File: config.mk
export PLATFORM = asap7
export DESIGN_NAME = cdc_handshake_tx
export DESIGN_NICKNAME = d
export VERILOG_FILES = /design/src/rtl/cdc_handshake_tx.sv
export SDC_FILE = /design/constraint.sdc
export NUM_CORES = 1
export LEC_CHECK = 0
export BUFFER_PORTS_ARGS = -buffer_cell BUFx2_ASAP7_75t_R
export CORE_MARGIN = 2
export CORE_UTILIZATION = 55
export CORNER = TC
export CTS_CLUSTER_DIAMETER = 10
export CTS_CLUSTER_SIZE = 14
export DETAILED_ROUTE_END_ITERATION = 8
export PLACE_DENSITY = 0.92
export SYNTH_ARGS = -nofsm -noshare
export SYNTH_HDL_FRONTEND = slang
export SYNTH_SLANG_ARGS = --single-unit
File: constraint.sdc
# times in ps, capacitances in fF
create_clock -name clk -period 460 [get_ports clk]
set_input_delay 0 -clock clk [delete_from_list [all_inputs] [get_ports clk]]
set_output_delay 0 -clock clk [all_outputs]
set_load 2 [all_outputs]
File: src/rtl/cdc_handshake_tx.sv
// cdc_handshake_tx: source-side controller for a 4-phase bundled-data
// clock-domain crossing. It accepts a word on a valid/ready port, holds it
// on xfer_data, and runs req/ack through an M-flop synchronizer on the
// returning acknowledge.
//
// Handshake contract (local port): a word moves when in_valid and in_ready
// are both 1 at a rising clk edge. in_ready is a pure decode of the state
// register and never depends combinationally on in_valid. in_valid may be
// raised or dropped at any time. While in_ready is 0, in_valid is ignored and
// no word is captured.
module cdc_handshake_tx #(
    parameter int DATA_WIDTH = 8,
    parameter int M          = 2,
    parameter int TIMEOUT    = 1024
) (
    input  logic                  clk,
    input  logic                  reset,
    input  logic                  in_valid,
    output logic                  in_ready,
    input  logic [DATA_WIDTH-1:0] in_data,
    output logic                  xfer_req,
    output logic [DATA_WIDTH-1:0] xfer_data,
    input  logic                  xfer_ack_async,
    output logic                  done,
    output logic                  busy,
    output logic                  err_timeout,
    output logic [15:0]           xfer_count,
    output logic [1:0]            dbg_state
);

    // A single flop cannot resolve metastability on the asynchronous ack.
    if (M < 2) begin : g_bad_m
        $error("cdc_handshake_tx: M must be at least 2");
    end

    // A zero TIMEOUT disables the check. A one-bit counter is still kept so
    // that no signal ends up with zero width.
    localparam int          CW     = (TIMEOUT > 0) ? $clog2(TIMEOUT + 1) : 1;
    localparam logic [CW-1:0] TMO  = CW'(TIMEOUT);
    localparam bit          TMO_EN = (TIMEOUT > 0);

    typedef enum logic [1:0] {
        ST_IDLE    = 2'd0,
        ST_REQ     = 2'd1,
        ST_RELEASE = 2'd2
    } state_t;

    state_t                r_state;
    logic [M-1:0]          r_ack_s;
    logic                  r_xfer_req;
    logic [DATA_WIDTH-1:0] r_xfer_data;
    logic                  r_done;
    logic                  r_busy;
    logic                  r_err;
    logic [15:0]           r_xfer_count;
    logic [CW-1:0]         r_phase_cnt;

    logic                  w_ack_sync;
    logic                  w_phase_exit;

    assign w_ack_sync  = r_ack_s[M-1];
    assign in_ready    = (r_state == ST_IDLE);
    assign xfer_req    = r_xfer_req;
    assign xfer_data   = r_xfer_data;
    assign done        = r_done;
    assign busy        = r_busy;
    assign err_timeout = r_err;
    assign xfer_count  = r_xfer_count;
    assign dbg_state   = r_state;

    // Shift the asynchronous ack through the M-flop synchronizer chain.
    always_ff @(posedge clk) begin
        if (reset) begin
            r_ack_s <= '0;
        end else begin
            r_ack_s <= {r_ack_s[M-2:0], xfer_ack_async};
        end
    end

    // Flag the cycles in which the FSM leaves its current state.
    always_comb begin
        w_phase_exit = 1'b0;
        case (r_state)
            ST_IDLE:    w_phase_exit = in_valid;
            ST_REQ:     w_phase_exit = w_ack_sync;
            ST_RELEASE: w_phase_exit = !w_ack_sync;
            default:    w_phase_exit = 1'b1;
        endcase
    end

    // Handshake FSM with registered req, data, busy, done and transfer count.
    always_ff @(posedge clk) begin
        if (reset) begin
            r_state      <= ST_IDLE;
            r_xfer_req   <= 1'b0;
            r_xfer_data  <= '0;
            r_done       <= 1'b0;
            r_busy       <= 1'b0;
            r_xfer_count <= 16'd0;
        end else begin
            r_done <= 1'b0;
            case (r_state)
                ST_IDLE: begin
                    // A stale high ack is tolerated here: REQ then exits at
                    // once, and RELEASE still waits for the ack to drop.
                    if (in_valid) begin
                        r_xfer_data <= in_data;
                        r_xfer_req  <= 1'b1;
                        r_busy      <= 1'b1;
                        r_state     <= ST_REQ;
                    end
                end
                ST_REQ: begin
                    if (w_ack_sync) begin
                        r_xfer_req <= 1'b0;
                        r_state    <= ST_RELEASE;
                    end
                end
                ST_RELEASE: begin
                    if (!w_ack_sync) begin
                        r_busy       <= 1'b0;
                        r_done       <= 1'b1;
                        r_xfer_count <= r_xfer_count + 16'd1;
                        r_state      <= ST_IDLE;
                    end
                end
                default: begin
                    r_xfer_req <= 1'b0;
                    r_busy     <= 1'b0;
                    r_state    <= ST_IDLE;
                end
            endcase
        end
    end

    // Saturating phase counter: cleared on every state change, counts in REQ/RELEASE.
    always_ff @(posedge clk) begin
        if (reset) begin
            r_phase_cnt <= '0;
        end else if (w_phase_exit || (r_state == ST_IDLE)) begin
            r_phase_cnt <= '0;
        end else if (r_phase_cnt != TMO) begin
            r_phase_cnt <= r_phase_cnt + CW'(1);
        end
    end

    // Sticky timeout flag. The FSM keeps waiting after it sets.
    always_ff @(posedge clk) begin
        if (reset) begin
            r_err <= 1'b0;
        end else if (TMO_EN && (r_phase_cnt == TMO)) begin
            r_err <= 1'b1;
        end
    end

endmodule

* Yosys cells after proc, flatten, opt, wreduce, memory -nomap -nowiden
Index checks and enable logic that the tools add are counted.
** Cells by class
- Add/sub/neg operators :: 2
- Eq/ne operators :: 7
- Multiplexer cells :: 11
- Bitwise operators :: 3
- Reduce and logical (&&, ||, !) cells :: 10
** Operators with widths (count)
- $add 16x1->16 const B :: 1
- $add 11x1->11 const B :: 1
- $eq 11x11->1 const B :: 1
- $ne 11x11->1 const B :: 1
- $pmux 1 s3 :: 3
- $reduce_and 3->1 :: 3
- $mux 2 :: 3
- $ne 2x2->1 const B :: 3
- $pmux 2 s3 :: 1
- $mux 1 :: 4
- $reduce_and 2->1 :: 2
- $reduce_or 2->1 :: 2
- $not 1->1 :: 3
- $eq 2x1->1 const B :: 1
- $eq 2x2->1 const B :: 1
- $logic_not 2->1 :: 1
- $logic_not 1->1 :: 1
- $logic_or 1x1->1 :: 1
** Storage, ports and cells
- Register bits :: 43
- Input bits :: 12
- Output and inout port bits :: 31
- Word-level logic and storage cells :: 42

* Logic depth before layout (Yosys ltp)
Gate-level depths: netlist of the first run.
- Depth in word-level cells :: 4
- Mapped depth :: 7
- Gate-level depth less buffers :: 5

* Least setup slack after synthesis of the first run
OpenSTA, ideal clock, no wires.
- Path kind :: reg-to-reg
- Start :: reg r_xfer_count[0] (netlist: xfer_count[0])
- End :: reg r_xfer_count[7] (netlist: xfer_count[7])
- Setup time :: 20.2 ps
- Arrival :: 257.7 ps
- Path slack :: 182.2 ps
- Stages on the path, launching flop included :: 7
- Path buffers :: 1
- Cell sequence :: DFFHQNx1 -> OR2x2 -> OR5x1 -> BUFx6f -> OR5x1 -> NAND2x1 -> AND3x2
** On the way
- Longest elaborated chain between the ends :: 1
** RTL lines
- start: declaration :: RTL line 55 : logic [15:0] r_xfer_count;
- start signal: assignment :: RTL line 123 : r_xfer_count <= r_xfer_count + 16'd1;
- $add 16x1->16 :: RTL line 123
Every way passes these cells.
A chain may end at the register's enable or synchronous reset.

* Worst setup path after layout of the first run
- Start :: reg r_xfer_count[0] (netlist: xfer_count[0])
- End :: reg r_xfer_count[15] (netlist: xfer_count[15])
The elaborated chain is that of the path after synthesis.

==> results of run 1 <==
## area by class of cell
class / count / area [um^2]
Inverter: 34 / 1.50
Timing Repair Buffer: 66 / 4.81
Multi-Input combinational cell: 122 / 12.2
Clock buffer: 8 / 0.671
Tap cell: 50 / 1.46
Fill cell: 254 / 13.5
Sequential cell: 43 / 12.5
## kinds of logic (layout without fill, tap and decap cells)
kind of cell	count (synthesis)	in the layout	synth area share
buffers and inverters	42	108	0.0812
AND/OR/NAND/NOR	93	93	0.315
flip-flops	43	43	0.465
XOR/XNOR	7	7	0.0438
AO/OA/AOI/OAI	22	22	0.0947
## power by group through the flow
| stage | Clock, uW | Combinational [uW] | Sequential [uW] |
|---|---|---|---|
| 6_report | 55.4 | 23.0 | 116 |
| 3_3_place_gp | 0 | 19.5 | 121 |
| 5_1_grt | 58.7 | 24.4 | 116 |
| 4_1_cts | 55.8 | 23.1 | 116 |
| 3_5_place_dp | 0 | 19.7 | 121 |
| 2_1_floorplan | 0 | 14.5 | 121 |
## flip-flops by register name, summed over array words and instances, names as in the netlist
| name | count |
|---|---|
| xfer_count | 16 |
| done | 1 |
| err_timeout | 1 |
| xfer_req | 1 |
| busy | 1 |
| r_phase_cnt | 11 |
| dbg_state | 2 |
| r_ack_s | 2 |
| xfer_data | 8 |
## metal layers
| layer | global-route usage | wire [um] | vias up |
|---|---|---|---|
| M2 | 0.107 | 191 | 1017 |
| M3 | 0.100 | 228 | 118 |
| M5 | 0.0219 | 24 | 0 |
| M1 | - | - | 800 |
| M4 | 0.0256 | 46 | 27 |
| M7 | 0 | 0 | - |
| M6 | 0 | 0 | 0 |
## what timing repair did
item,in CTS,in global routing
hold endpoints to repair,25,0
hold buffers,24,0
setup buffers,0,0
## placed cells by master (no fill, tap or decap), types with 3 or more instances in the layout
cell / netlist / layout
OR4x1: 5 / 5
AND3x2: 3 / 3
XNOR2x1: 4 / 4
AND3x1: 17 / 17
OA211x2: 9 / 9
OR5x1: 4 / 4
NOR2x1: 3 / 3
AND2x2: 11 / 11
BUFx2: 5 / 72
INVx1: 33 / 33
NAND2x1: 25 / 25
DFFHQNx1: 43 / 43
OAI21x1: 6 / 6
OR3x1: 11 / 11
OR2x2: 8 / 8
## through the flow
stage / hold slack (ps) / setup slack [ps] / std cells
after floorplan: 6.05 / 182 / 207
after global placement: 23.2 / 171 / 291
after detailed placement: 23.2 / 168 / 291
after CTS: 3.81 / 166 / 323
after global routing: 3.16 / 157 / 323
final: 4.92 / 168 / 323
## path summary, 6_finish.rpt
check                                 to  slack (ps)  depth (start not counted)
min            xfer_data[6]$_SDFFE_PP0P_           5                          4
min reg2reg        r_ack_s[1]$_SDFF_PP0_          67                          2
max reg2reg  xfer_count[15]$_SDFFE_PP0P_         168                          5
max          xfer_count[15]$_SDFFE_PP0P_         168                          5
## worst register-to-register path, stage by stage, from the launching register on
cell	delay, ps
DFFHQNx1	68
OR2x2	33
OR5x1	76
OR4x1	59
OAI21x1	17
AND3x2	29
==> results.md, run 1 <==
- Post-layout minimum cycle time: 292 ps
- Status: completed
- Core Region: 46.7 um^2
- DR WL/cell: 1.52 um
- CTS-repair resized insts: 0
- Routed wire length: 491 um
- Global Route Usage Sum: 0.0522
- Top Ports: 43
- H-tree depth: 2
- Peak supply drop: 0.00133 V
- Slew Viols, Final: 0
- P&R area growth vs syn: 23.2%
- Buffers on Ports: 42
- FFs w/ async S/R, synth: 0
- Ys flop type: DFFHQNx1
- Top-count cell post-synth: DFFHQNx1
- Power per cell area: 5860 nW/um^2
- Reg clk slew, reported paths: 38 ps
- Crit path max-delay family: simple AND/OR/NAND/NOR gates
- Mapped Avg Cell Area: 0.130 um^2
- WP buf/inv: 0
- DR pass1 iterations: 4
- Initial DRC Count: 68
- Final setup TNS: 0 ps
- Crit. End Element: flip-flop
- Seq pwr share: 0.597
- Routed Antenna Nets: 0
- Largest net degree at the start of global routing: 29
- Final period util: 0.635
- Clock network power share: 0.284
- Vias in the first global route: 1861
- Remaining DRCs: 0
- Crit path from: xfer_count[0]$_SDFFE_PP0P_
- Via count: 1962
- Post-Synthesis Cells: 207
- Placed Instance Area: 30.8 um^2
- Fin area: 33.2 um^2
- Net Switching: 47.8 uW
- Die Y: 11.0 um
- Syn_nets: 219
- Crit-path slowest cell: OR5x1
- Worst r2r src: xfer_count[0]$_SDFFE_PP0P_
- Final hold vios: 0
- Hold wc startpoint: in_data[6]
- Max Root-Sink Buffers: 2
- Startpoint types: flip-flop
- Main area contributors after synthesis: DFFHQNx1 (47%), NAND2x1 (8.1%), AND3x1 (5.5%)
- Sw Ratio: 0.246
- Post-synth top cells: DFFHQNx1 (43), INVx1 (33), NAND2x1 (25), AND3x1 (17)
- Slew @ Worst Pin: 180 ps
- Clock sink count: 43
- Yosys reg bits: 43
- Worst Path Arrival: 334 ps
- CP Data Required Time: 502 ps
- Cell area after synthesis: 26.9 um^2
- Hold WC Path Type: in2reg
- CTS buffer count: 5
- Max_cap viols: 0
- Number of diodes: 0
- Slew margin rel.: 0.438
- Initial Utilization: 0.578
- CTS tree: built
- P_int: 147 uW
- First-pass GRT wire length: 835 um
- # rows: 25
- Total power: 195 uW
- Worst skew pair latency: 54 ps
- Die area: 121 um^2
- Die X-Extent: 11.0 um
- DP Wirelength: 361 um
- Vias per cell: 6.07
- Final #Nets: 284
- Ratio of cells with drive above 1 in the final layout: 0.418
- Logic pwr share: 0.118
- Leak: 0.0300 uW
- Clock Root Buffer: BUFx2
- Core Util, Final: 0.712
- Slowest stage delay, CP: 76 ps
- CP Max Fanout: 11
- Critical path class: reg2reg
- RSZ-0062 raised after global routing: no
- Yosys warns: 1
- GPL Wtd Cong: 0.532
- Grt total ovfl: 0
- Max Clock Freq: 3.42 GHz
- Top-area cell type share of the netlist area: 0.465
- Crit-path cells: OR2x2 -> OR5x1 -> OR4x1 -> OAI21x1 -> AND3x2
- Clock skew: 4.43 ps
- Yosys top cell by area: DFFHQNx1
- Post-synth cell types: 29
- Setup violators final: 0
- Sequential fraction of the synthesis area: 0.465
(Power assumes the default switching activity.)
==> run 2: changes to the inputs <==
- ABC_AREA: not set -> 1
- PLACE_DENSITY: 0.92 -> 0.91
- clock period: 460 -> 270 ps (I/O delays scaled with it)
==> run 2 against run 1 <==
Against the previous run: count of clock-buffer cells in the layout fell by 1; highest routed layer unchanged; critical path type unchanged; sequential cell count did not move; sequential power rose by 69%; die area rose by 12%; maximum frequency rose by 11%; routed wire length rose by 33%.
==> results.md, run 2 <==
- Status: completed
- Remaining DRCs: 0 (unchanged)
- First-pass GRT wire length: 1070 um (+28%)
- # rows: 27 (+8.0%)
- Mapped Avg Cell Area: 0.121 um^2 (-7.1%)
- Initial Utilization: 0.582 (+0.00424)
- Top Ports: 43 (unchanged)
- Leak: 0.0345 uW (+15%)
- Die area: 135 um^2 (+12%)
- GPL Wtd Cong: 0.525 (-1.3%)
- Adder-Cell Fraction of Synth Area: 0 (unchanged)
- DR pass1 iterations: 3 (-1)
- Die X-Extent: 11.6 um (+5.8%)
- Crit. End Element: flip-flop
- CTS buffer count: 5 (unchanged)
- DP Wirelength: 446 um (+24%)
- Yosys top cell by area: DFFHQNx1
- Post-Synthesis Cells: 265 (+28%)
- Setup ws final: 5.89 ps (-162 ps)
- Most frequent cells in the layout: BUFx2 (79), INVx1 (45), DFFHQNx1 (42), NOR2x1 (36), NAND2x1 (32)
- Slew margin rel.: 0.743 (+0.305)
- Dpl cells: 357 (+23%)
- Power per cell area: 8860 nW/um^2 (+51%)
- Post-layout minimum cycle time: 264 ps (-28.0 ps)
- Grt total ovfl: 0 (unchanged)
- Final setup TNS: 0 ps (unchanged)
- Top-count cell post-synth: INVx1
- DR WL/cell: 1.64 um (+8.0%)
- Slowest stage delay, CP: 83 ps (+7 ps)
- Crit-path cells: INVx5 -> NOR2x2 -> NAND2x2 -> NOR2x2 -> NAND2x2 -> AND2x2 -> OA21x2
- Layout Cells excl Fill: 397 (+23%)
- Cell area after synthesis: 32.1 um^2 (+19%)
- Die Y: 11.6 um (+5.8%)
- Ratio of cells with drive above 1 in the final layout: 0.379 (-0.0386)
- Worst skew pair latency: 58 ps (+3 ps)
- Core Region: 55.1 um^2 (+18%)
- FFs w/ async S/R, synth: 0 (unchanged)
- Hold WC Path Type: in2reg
- Number of diodes: 0 (unchanged)
- Final #Nets: 354 (+25%)
- CP Max Fanout: 9 (-2)
- Syn_nets: 277 (+26%)
- Max Clock Freq: 3.79 GHz (+11%)
- M4 Wirelength: 69 um (+50%)
- Routed wire length: 652 um (+33%)
- Compound-cell area share of the yosys netlist: 0.204 (+0.109)
- Clock sink count: 43 (unchanged)
- Post-CTS Setup Repair Bufs: 0 (unchanged)
- Pre-CTS WS: 15.4 ps (-152 ps)
- Post-synth cell types: 27 (-6.9%)
- Slew Viols, Final: 0 (unchanged)
- Global Route Usage Sum: 0.0598 (+0.00763)
- Clock Root Buffer: BUFx2
- Critical path class: reg2reg
- Yosys reg bits: 43 (unchanged)
- Max_cap viols: 0 (unchanged)
- Main area contributors after synthesis: DFFHQNx1 (39%), NOR2x1 (9.8%), NAND2x1 (8.7%)
- Routed Antenna Nets: 0 (unchanged)
- Largest family of logic cells by synthesized area: simple AND/OR/NAND/NOR gates
- Final period util: 0.978 (+0.343)
- R2r setup slk: 6 ps (-162 ps)
- DR WL M3: 341 um (+50%)
- Peak supply drop: 0.00310 V (+130%)
- Fill count: 238 (-6.3%)
- Max FFs per register: 16 (unchanged)
- Vias per cell: 6.01 (-1.0%)
- Initial DRC Count: 28 (-59%)
- Reg clk slew, reported paths: 47 ps (+9 ps)
- Sequential fraction of the synthesis area: 0.391 (-0.0743)
- Yosys warns: 1 (unchanged)
- CP Data Required Time: 314 ps (-188 ps)
- Startpoint types: flip-flop
- Final hold vios: 0 (unchanged)
- Ys flop type: DFFHQNx1
- Top-area cell type share of the netlist area: 0.391 (-0.0743)
- Total power: 353 uW (+81%)
- Largest net degree at the start of global routing: 15 (-48%)
- RSZ-0062 raised after global routing: no
- Slew @ Worst Pin: 82.3 ps (-97.5 ps)
- Vias in the first global route: 2287 (+23%)
- Via count: 2387 (+22%)
- XOR/XNOR Fraction of Synth Area: 0.0100 (-0.0338)
- Worst Path Arrival: 308 ps (-26 ps)
- Simple-Gate Fraction of Synth Area: 0.298 (-0.0166)
- Commonest non-fill, non-tap cell in the layout: BUFx2
- Max Root-Sink Buffers: 2 (unchanged)
- Crit-path slowest cell: DFFHQNx2
- H-tree depth: 2 (unchanged)
- Hold Slack: 8.44 ps (+3.52 ps)
- Setup violators final: 0 (unchanged)
- Clock skew: 8.24 ps (+3.81 ps)
- CTS tree: built
- Buffers on Ports: 42 (unchanged)
- M2 Wirelength: 220 um (+15%)
- P&R area growth vs syn: 24.3%
- Post-synth top cells: INVx1 (45), DFFHQNx1 (43), NOR2x1 (36), NAND2x1 (32), OA21x2 (21)
[run 2: changes by cell type in the layout (fill, tap and decap cells not counted), moves of 5 or more]
cell / change
NOR2x1: +33
NAND2x1: +7
INVx1: +12
OA21x2: +19
OR4x1: -5
BUFx2: +7
AND2x2: -7
AO21x1: +6
OR3x1: -8
AOI21x1: +16
OA211x2: -8
OR2x2: -7
[run 2: worst paths after layout]
kind / from / to / cells past startpoint
worst max register to register: dbg_state[0]$_SDFFE_PP0P_ / xfer_count[7]$_SDFFE_PP0P_ / 7
worst min-delay path: in_data[7] / xfer_data[7]$_SDFFE_PP0P_ / 5
worst max-delay path: dbg_state[0]$_SDFFE_PP0P_ / xfer_count[7]$_SDFFE_PP0P_ / 7
worst min register to register: r_ack_s[0]$_SDFF_PP0_ / r_ack_s[1]$_SDFF_PP0_ / 1
[run 2: cell type report]
class	count	area [um^2]	share of cell area
Clock buffer	7	0.685	0.0172
Timing Repair Buffer	79	5.89	0.148
Multi-Input combinational cell	162	16.4	0.412
Clock inverter	1	0.321	0.00805
Tap cell	54	1.57	0.0395
Sequential cell	43	12.6	0.315
Inverter	51	2.39	0.0600
[run 2: per-stage QoR]
step            util  cell area (um^2)
3_5_place_dp   0.662              36.5
3_3_place_gp   0.662              36.5
2_1_floorplan      -              32.1
5_1_grt        0.723              39.8
6_report       0.723              39.8
4_1_cts        0.723              39.8
[run 2: timing repair]
action                     CTS  global route
resized for setup            0             1
setup endpoints to repair    0             1
hold endpoints to repair    21             0
hold buffers                32             0
[run 2: report_power, final]
part	total (uW)	internal, uW	leakage, uW	switching, uW
clock	109	44.0	0.000927	64.9
sequential	196	193	0.00956	3.15
combinational	48.2	25.2	0.0240	23.0
[run 2: critical path, delay by kind of cell, from the launching register on]
kind,cells,cell delay (ps)
compound gates,1,21
flops,1,83
buf+inv,1,17
simple gates,5,127
[run 2: cells by family after synthesis]
family	count (synthesis)
xor+xnor	2
buf+inv	60
simple gates	101
compound gates	59
flops	43
[run 2: routing by layer]
layer,global-route usage,share of wire
M7,0,0
M6,0,0
M5,0.0160,0.031
M4,0.0329,0.11
M3,0.130,0.52
M2,0.110,0.34
==> run 3: changes to the inputs <==
- ABC_CLOCK_PERIOD_IN_PS: not set -> 270
- SETUP_SLACK_MARGIN: not set -> 30.0
==> run 3 against run 2 <==
Against the previous run: final area grew 2.3%; highest routed layer unchanged; worst setup slack gained 23 ps; first-iteration DRC count grew 39%; count of clock-buffer cells in the layout up 1; clock power up 27%; critical path depth shrank 2; via count rose by 1.7%; critical path type unchanged.
==> results.md, run 3 (synthesized netlist as in run 2, its figures left out) <==
- R2r setup slk: 29 ps (+23 ps)
- Routed Antenna Nets: 0 (unchanged)
- Vias per cell: 6.01 (about the same)
- Initial DRC Count: 39 (+39%)
- Max Root-Sink Buffers: 2 (unchanged)
- DR pass1 iterations: 3 (unchanged)
- Fill count: 220 (-7.6%)
- Max FFs per register: 16 (unchanged)
- Via count: 2428 (+1.7%)
- Crit. End Element: flip-flop
- Pre-CTS WS: 23.2 ps (+7.84 ps)
- Clock Root Buffer: BUFx2
- P_int: 293 uW (+12%)
- R2R depth: 5 (-2)
- Max_cap viols: 0 (unchanged)
- P&R area growth vs syn: 27.1%
- Seq pwr share: 0.512 (-0.043)
- DP Wirelength: 443 um (-0.72%)
- # rows: 27 (unchanged)
- Hold wc startpoint: in_valid
- Die area: 135 um^2 (unchanged)
- Setup ws final: 29.0 ps (+23.1 ps)
- Max Clock Freq: 4.15 GHz (+9.6%)
- Logic pwr share: 0.129 (-0.008)
- Hold WC Path Type: in2reg
- Reg clk slew, reported paths: 43 ps (-4 ps)
- Initial Utilization: 0.582 (unchanged)
- Final #Nets: 361 (+2.0%)
- Routed wire length: 682 um (+4.6%)
- Worst skew pair latency: 56 ps (about the same)
- Worst Path Arrival: 292 ps (-16 ps)
- Die X-Extent: 11.6 um (unchanged)
- Leak: 0.0363 uW (+5.4%)
- Commonest non-fill, non-tap cell in the layout: BUFx2
- Number of diodes: 0 (unchanged)
- Worst Hold Depth: 5 (unchanged)
- Hold Path Sink: xfer_req$_SDFFE_PP0P_
- Startpoint types: flip-flop
- RSZ-0062 raised after global routing: yes
- Final hold vios: 0 (unchanged)
- Vias in the first global route: 2337 (+2.2%)
- Fin area: 40.8 um^2 (+2.3%)
- Placed Instance Area: 36.5 um^2 (unchanged)
- Final setup TNS: 0 ps (unchanged)
- Final period util: 0.893 (-0.0854)
- CTS buffer count: 5 (unchanged)
- Critical path class: reg2reg
- Largest net degree at the start of global routing: 15 (unchanged)
- Most frequent cells in the layout: BUFx2 (79), INVx1 (45), DFFHQNx1 (41), NOR2x1 (35), NAND2x1 (30)
- CTS tree: built
- Core Region: 55.1 um^2 (unchanged)
- Post-layout minimum cycle time: 241 ps (-23.1 ps)
- Remaining DRCs: 0 (unchanged)
- Grt total ovfl: 0 (unchanged)
- First-pass GRT wire length: 1090 um (+1.8%)
- CP Data Required Time: 321 ps (+7 ps)
- Worst r2r src: dbg_state[1]$_SDFFE_PP0P_
- Die Y: 11.6 um (unchanged)
- Global Route Usage Sum: 0.0608 (+0.00101)
- Sw Ratio: 0.234 (-0.0239)
- H-tree depth: 2 (unchanged)
- Clock skew: 6.26 ps (-1.98 ps)
- Clock sink count: 43 (unchanged)
- Clock network power share: 0.359 (+0.051)
- CP Max Fanout: 10 (+1)
- Power per cell area: 9400 nW/um^2 (+6.1%)
- Setup violators final: 0 (unchanged)
- Slew margin rel.: 0.744 (+0.000889)
- Slew @ Worst Pin: 82.0 ps (-0.284 ps)
- Buffers on Ports: 42 (unchanged)
- Top Ports: 43 (unchanged)
- Net Switching: 89.6 uW (-1.6%)
- Peak supply drop: 0.00289 V (-6.9%)
- GPL Wtd Cong: 0.534 (+1.8%)
- Status: completed
- Reg-to-reg endpoint: busy$_SDFFE_PP0P_
- DR WL/cell: 1.69 um (+2.8%)
- Slew Viols, Final: 0 (unchanged)
- Ratio of cells with drive above 1 in the final layout: 0.406 (+0.0267)
-- run 3: cell types whose count changed in the layout (fill, tap and decap cells not counted), sizes merged --
cell,previous run,this run
BUF,86,94
CKINVDC,1,0
-- run 3: critical path: stages, from the launching register on --
cell      delay, ps
DFFHQNx2         80
BUFx3            26
AND3x1           41
INVx1            46
AOI21x1          19
BUFx2            21
-- run 3: per-layer routing --
layer	vias to the layer above	routed length, um	GRT usage
M3	155	347	0.125
M1	990	-	-
M2	1256	239	0.121
M6	0	0	0
M7	-	0	0
M5	0	19	0.0130
M4	27	76	0.0358
-- run 3: worst max-delay path by stage --
stage,to,depth (start not counted),start
after floorplan,xfer_count[7]$_SDFFE_PP0P_,7,dbg_state[0]$_SDFFE_PP0P_
after global placement,r_phase_cnt[7]$_SDFFE_PP0P_,7,r_phase_cnt[0]$_SDFFE_PP0P_
after detailed placement,r_phase_cnt[7]$_SDFFE_PP0P_,7,r_phase_cnt[0]$_SDFFE_PP0P_
after CTS,r_phase_cnt[0]$_SDFFE_PP0P_,6,dbg_state[1]$_SDFFE_PP0P_
after global routing,busy$_SDFFE_PP0P_,5,dbg_state[1]$_SDFFE_PP0P_
final,busy$_SDFFE_PP0P_,5,dbg_state[1]$_SDFFE_PP0P_
-- run 3: cell type report --
cell class / count / area (um^2) / share of cell area
tap: 54 / 1.57 / 0.0386
timing repair buffer: 86 / 6.52 / 0.160
clock buffer: 8 / 1.08 / 0.0265
sequential: 43 / 12.6 / 0.308
inverter: 51 / 2.39 / 0.0587
multi-input combinational: 162 / 16.6 / 0.408
-- run 3: power by group through the flow --
stage          sequential [uW]  combinational, uW  clock [uW]
5_1_grt                    196               51.3         143
2_1_floorplan              204               27.0           0
4_1_cts                    196               47.2         137
6_report                   196               49.4         138
3_3_place_gp               204               37.4           0
3_5_place_dp               204               37.6           0
-- run 3: stage by stage --
stage	hold WS, ps	power (uW)	util	std cells
after floorplan	7.06	231	-	265
after global placement	23.7	242	0.662	357
after detailed placement	24.1	242	0.662	357
after CTS	1.08	380	0.729	399
after global routing	1.78	390	0.739	404
final	4.53	383	0.739	404
-- run 3: repair_timing --
item | CTS | global route
setup buffers | 3 | 5
pin swaps | 0 | 4
gates cloned | 0 | 0
gates resized for setup | 3 | 3
endpoints found under the setup margin | 9 | 12
hold endpoints to repair | 24 | 0
hold buffers | 31 | 0
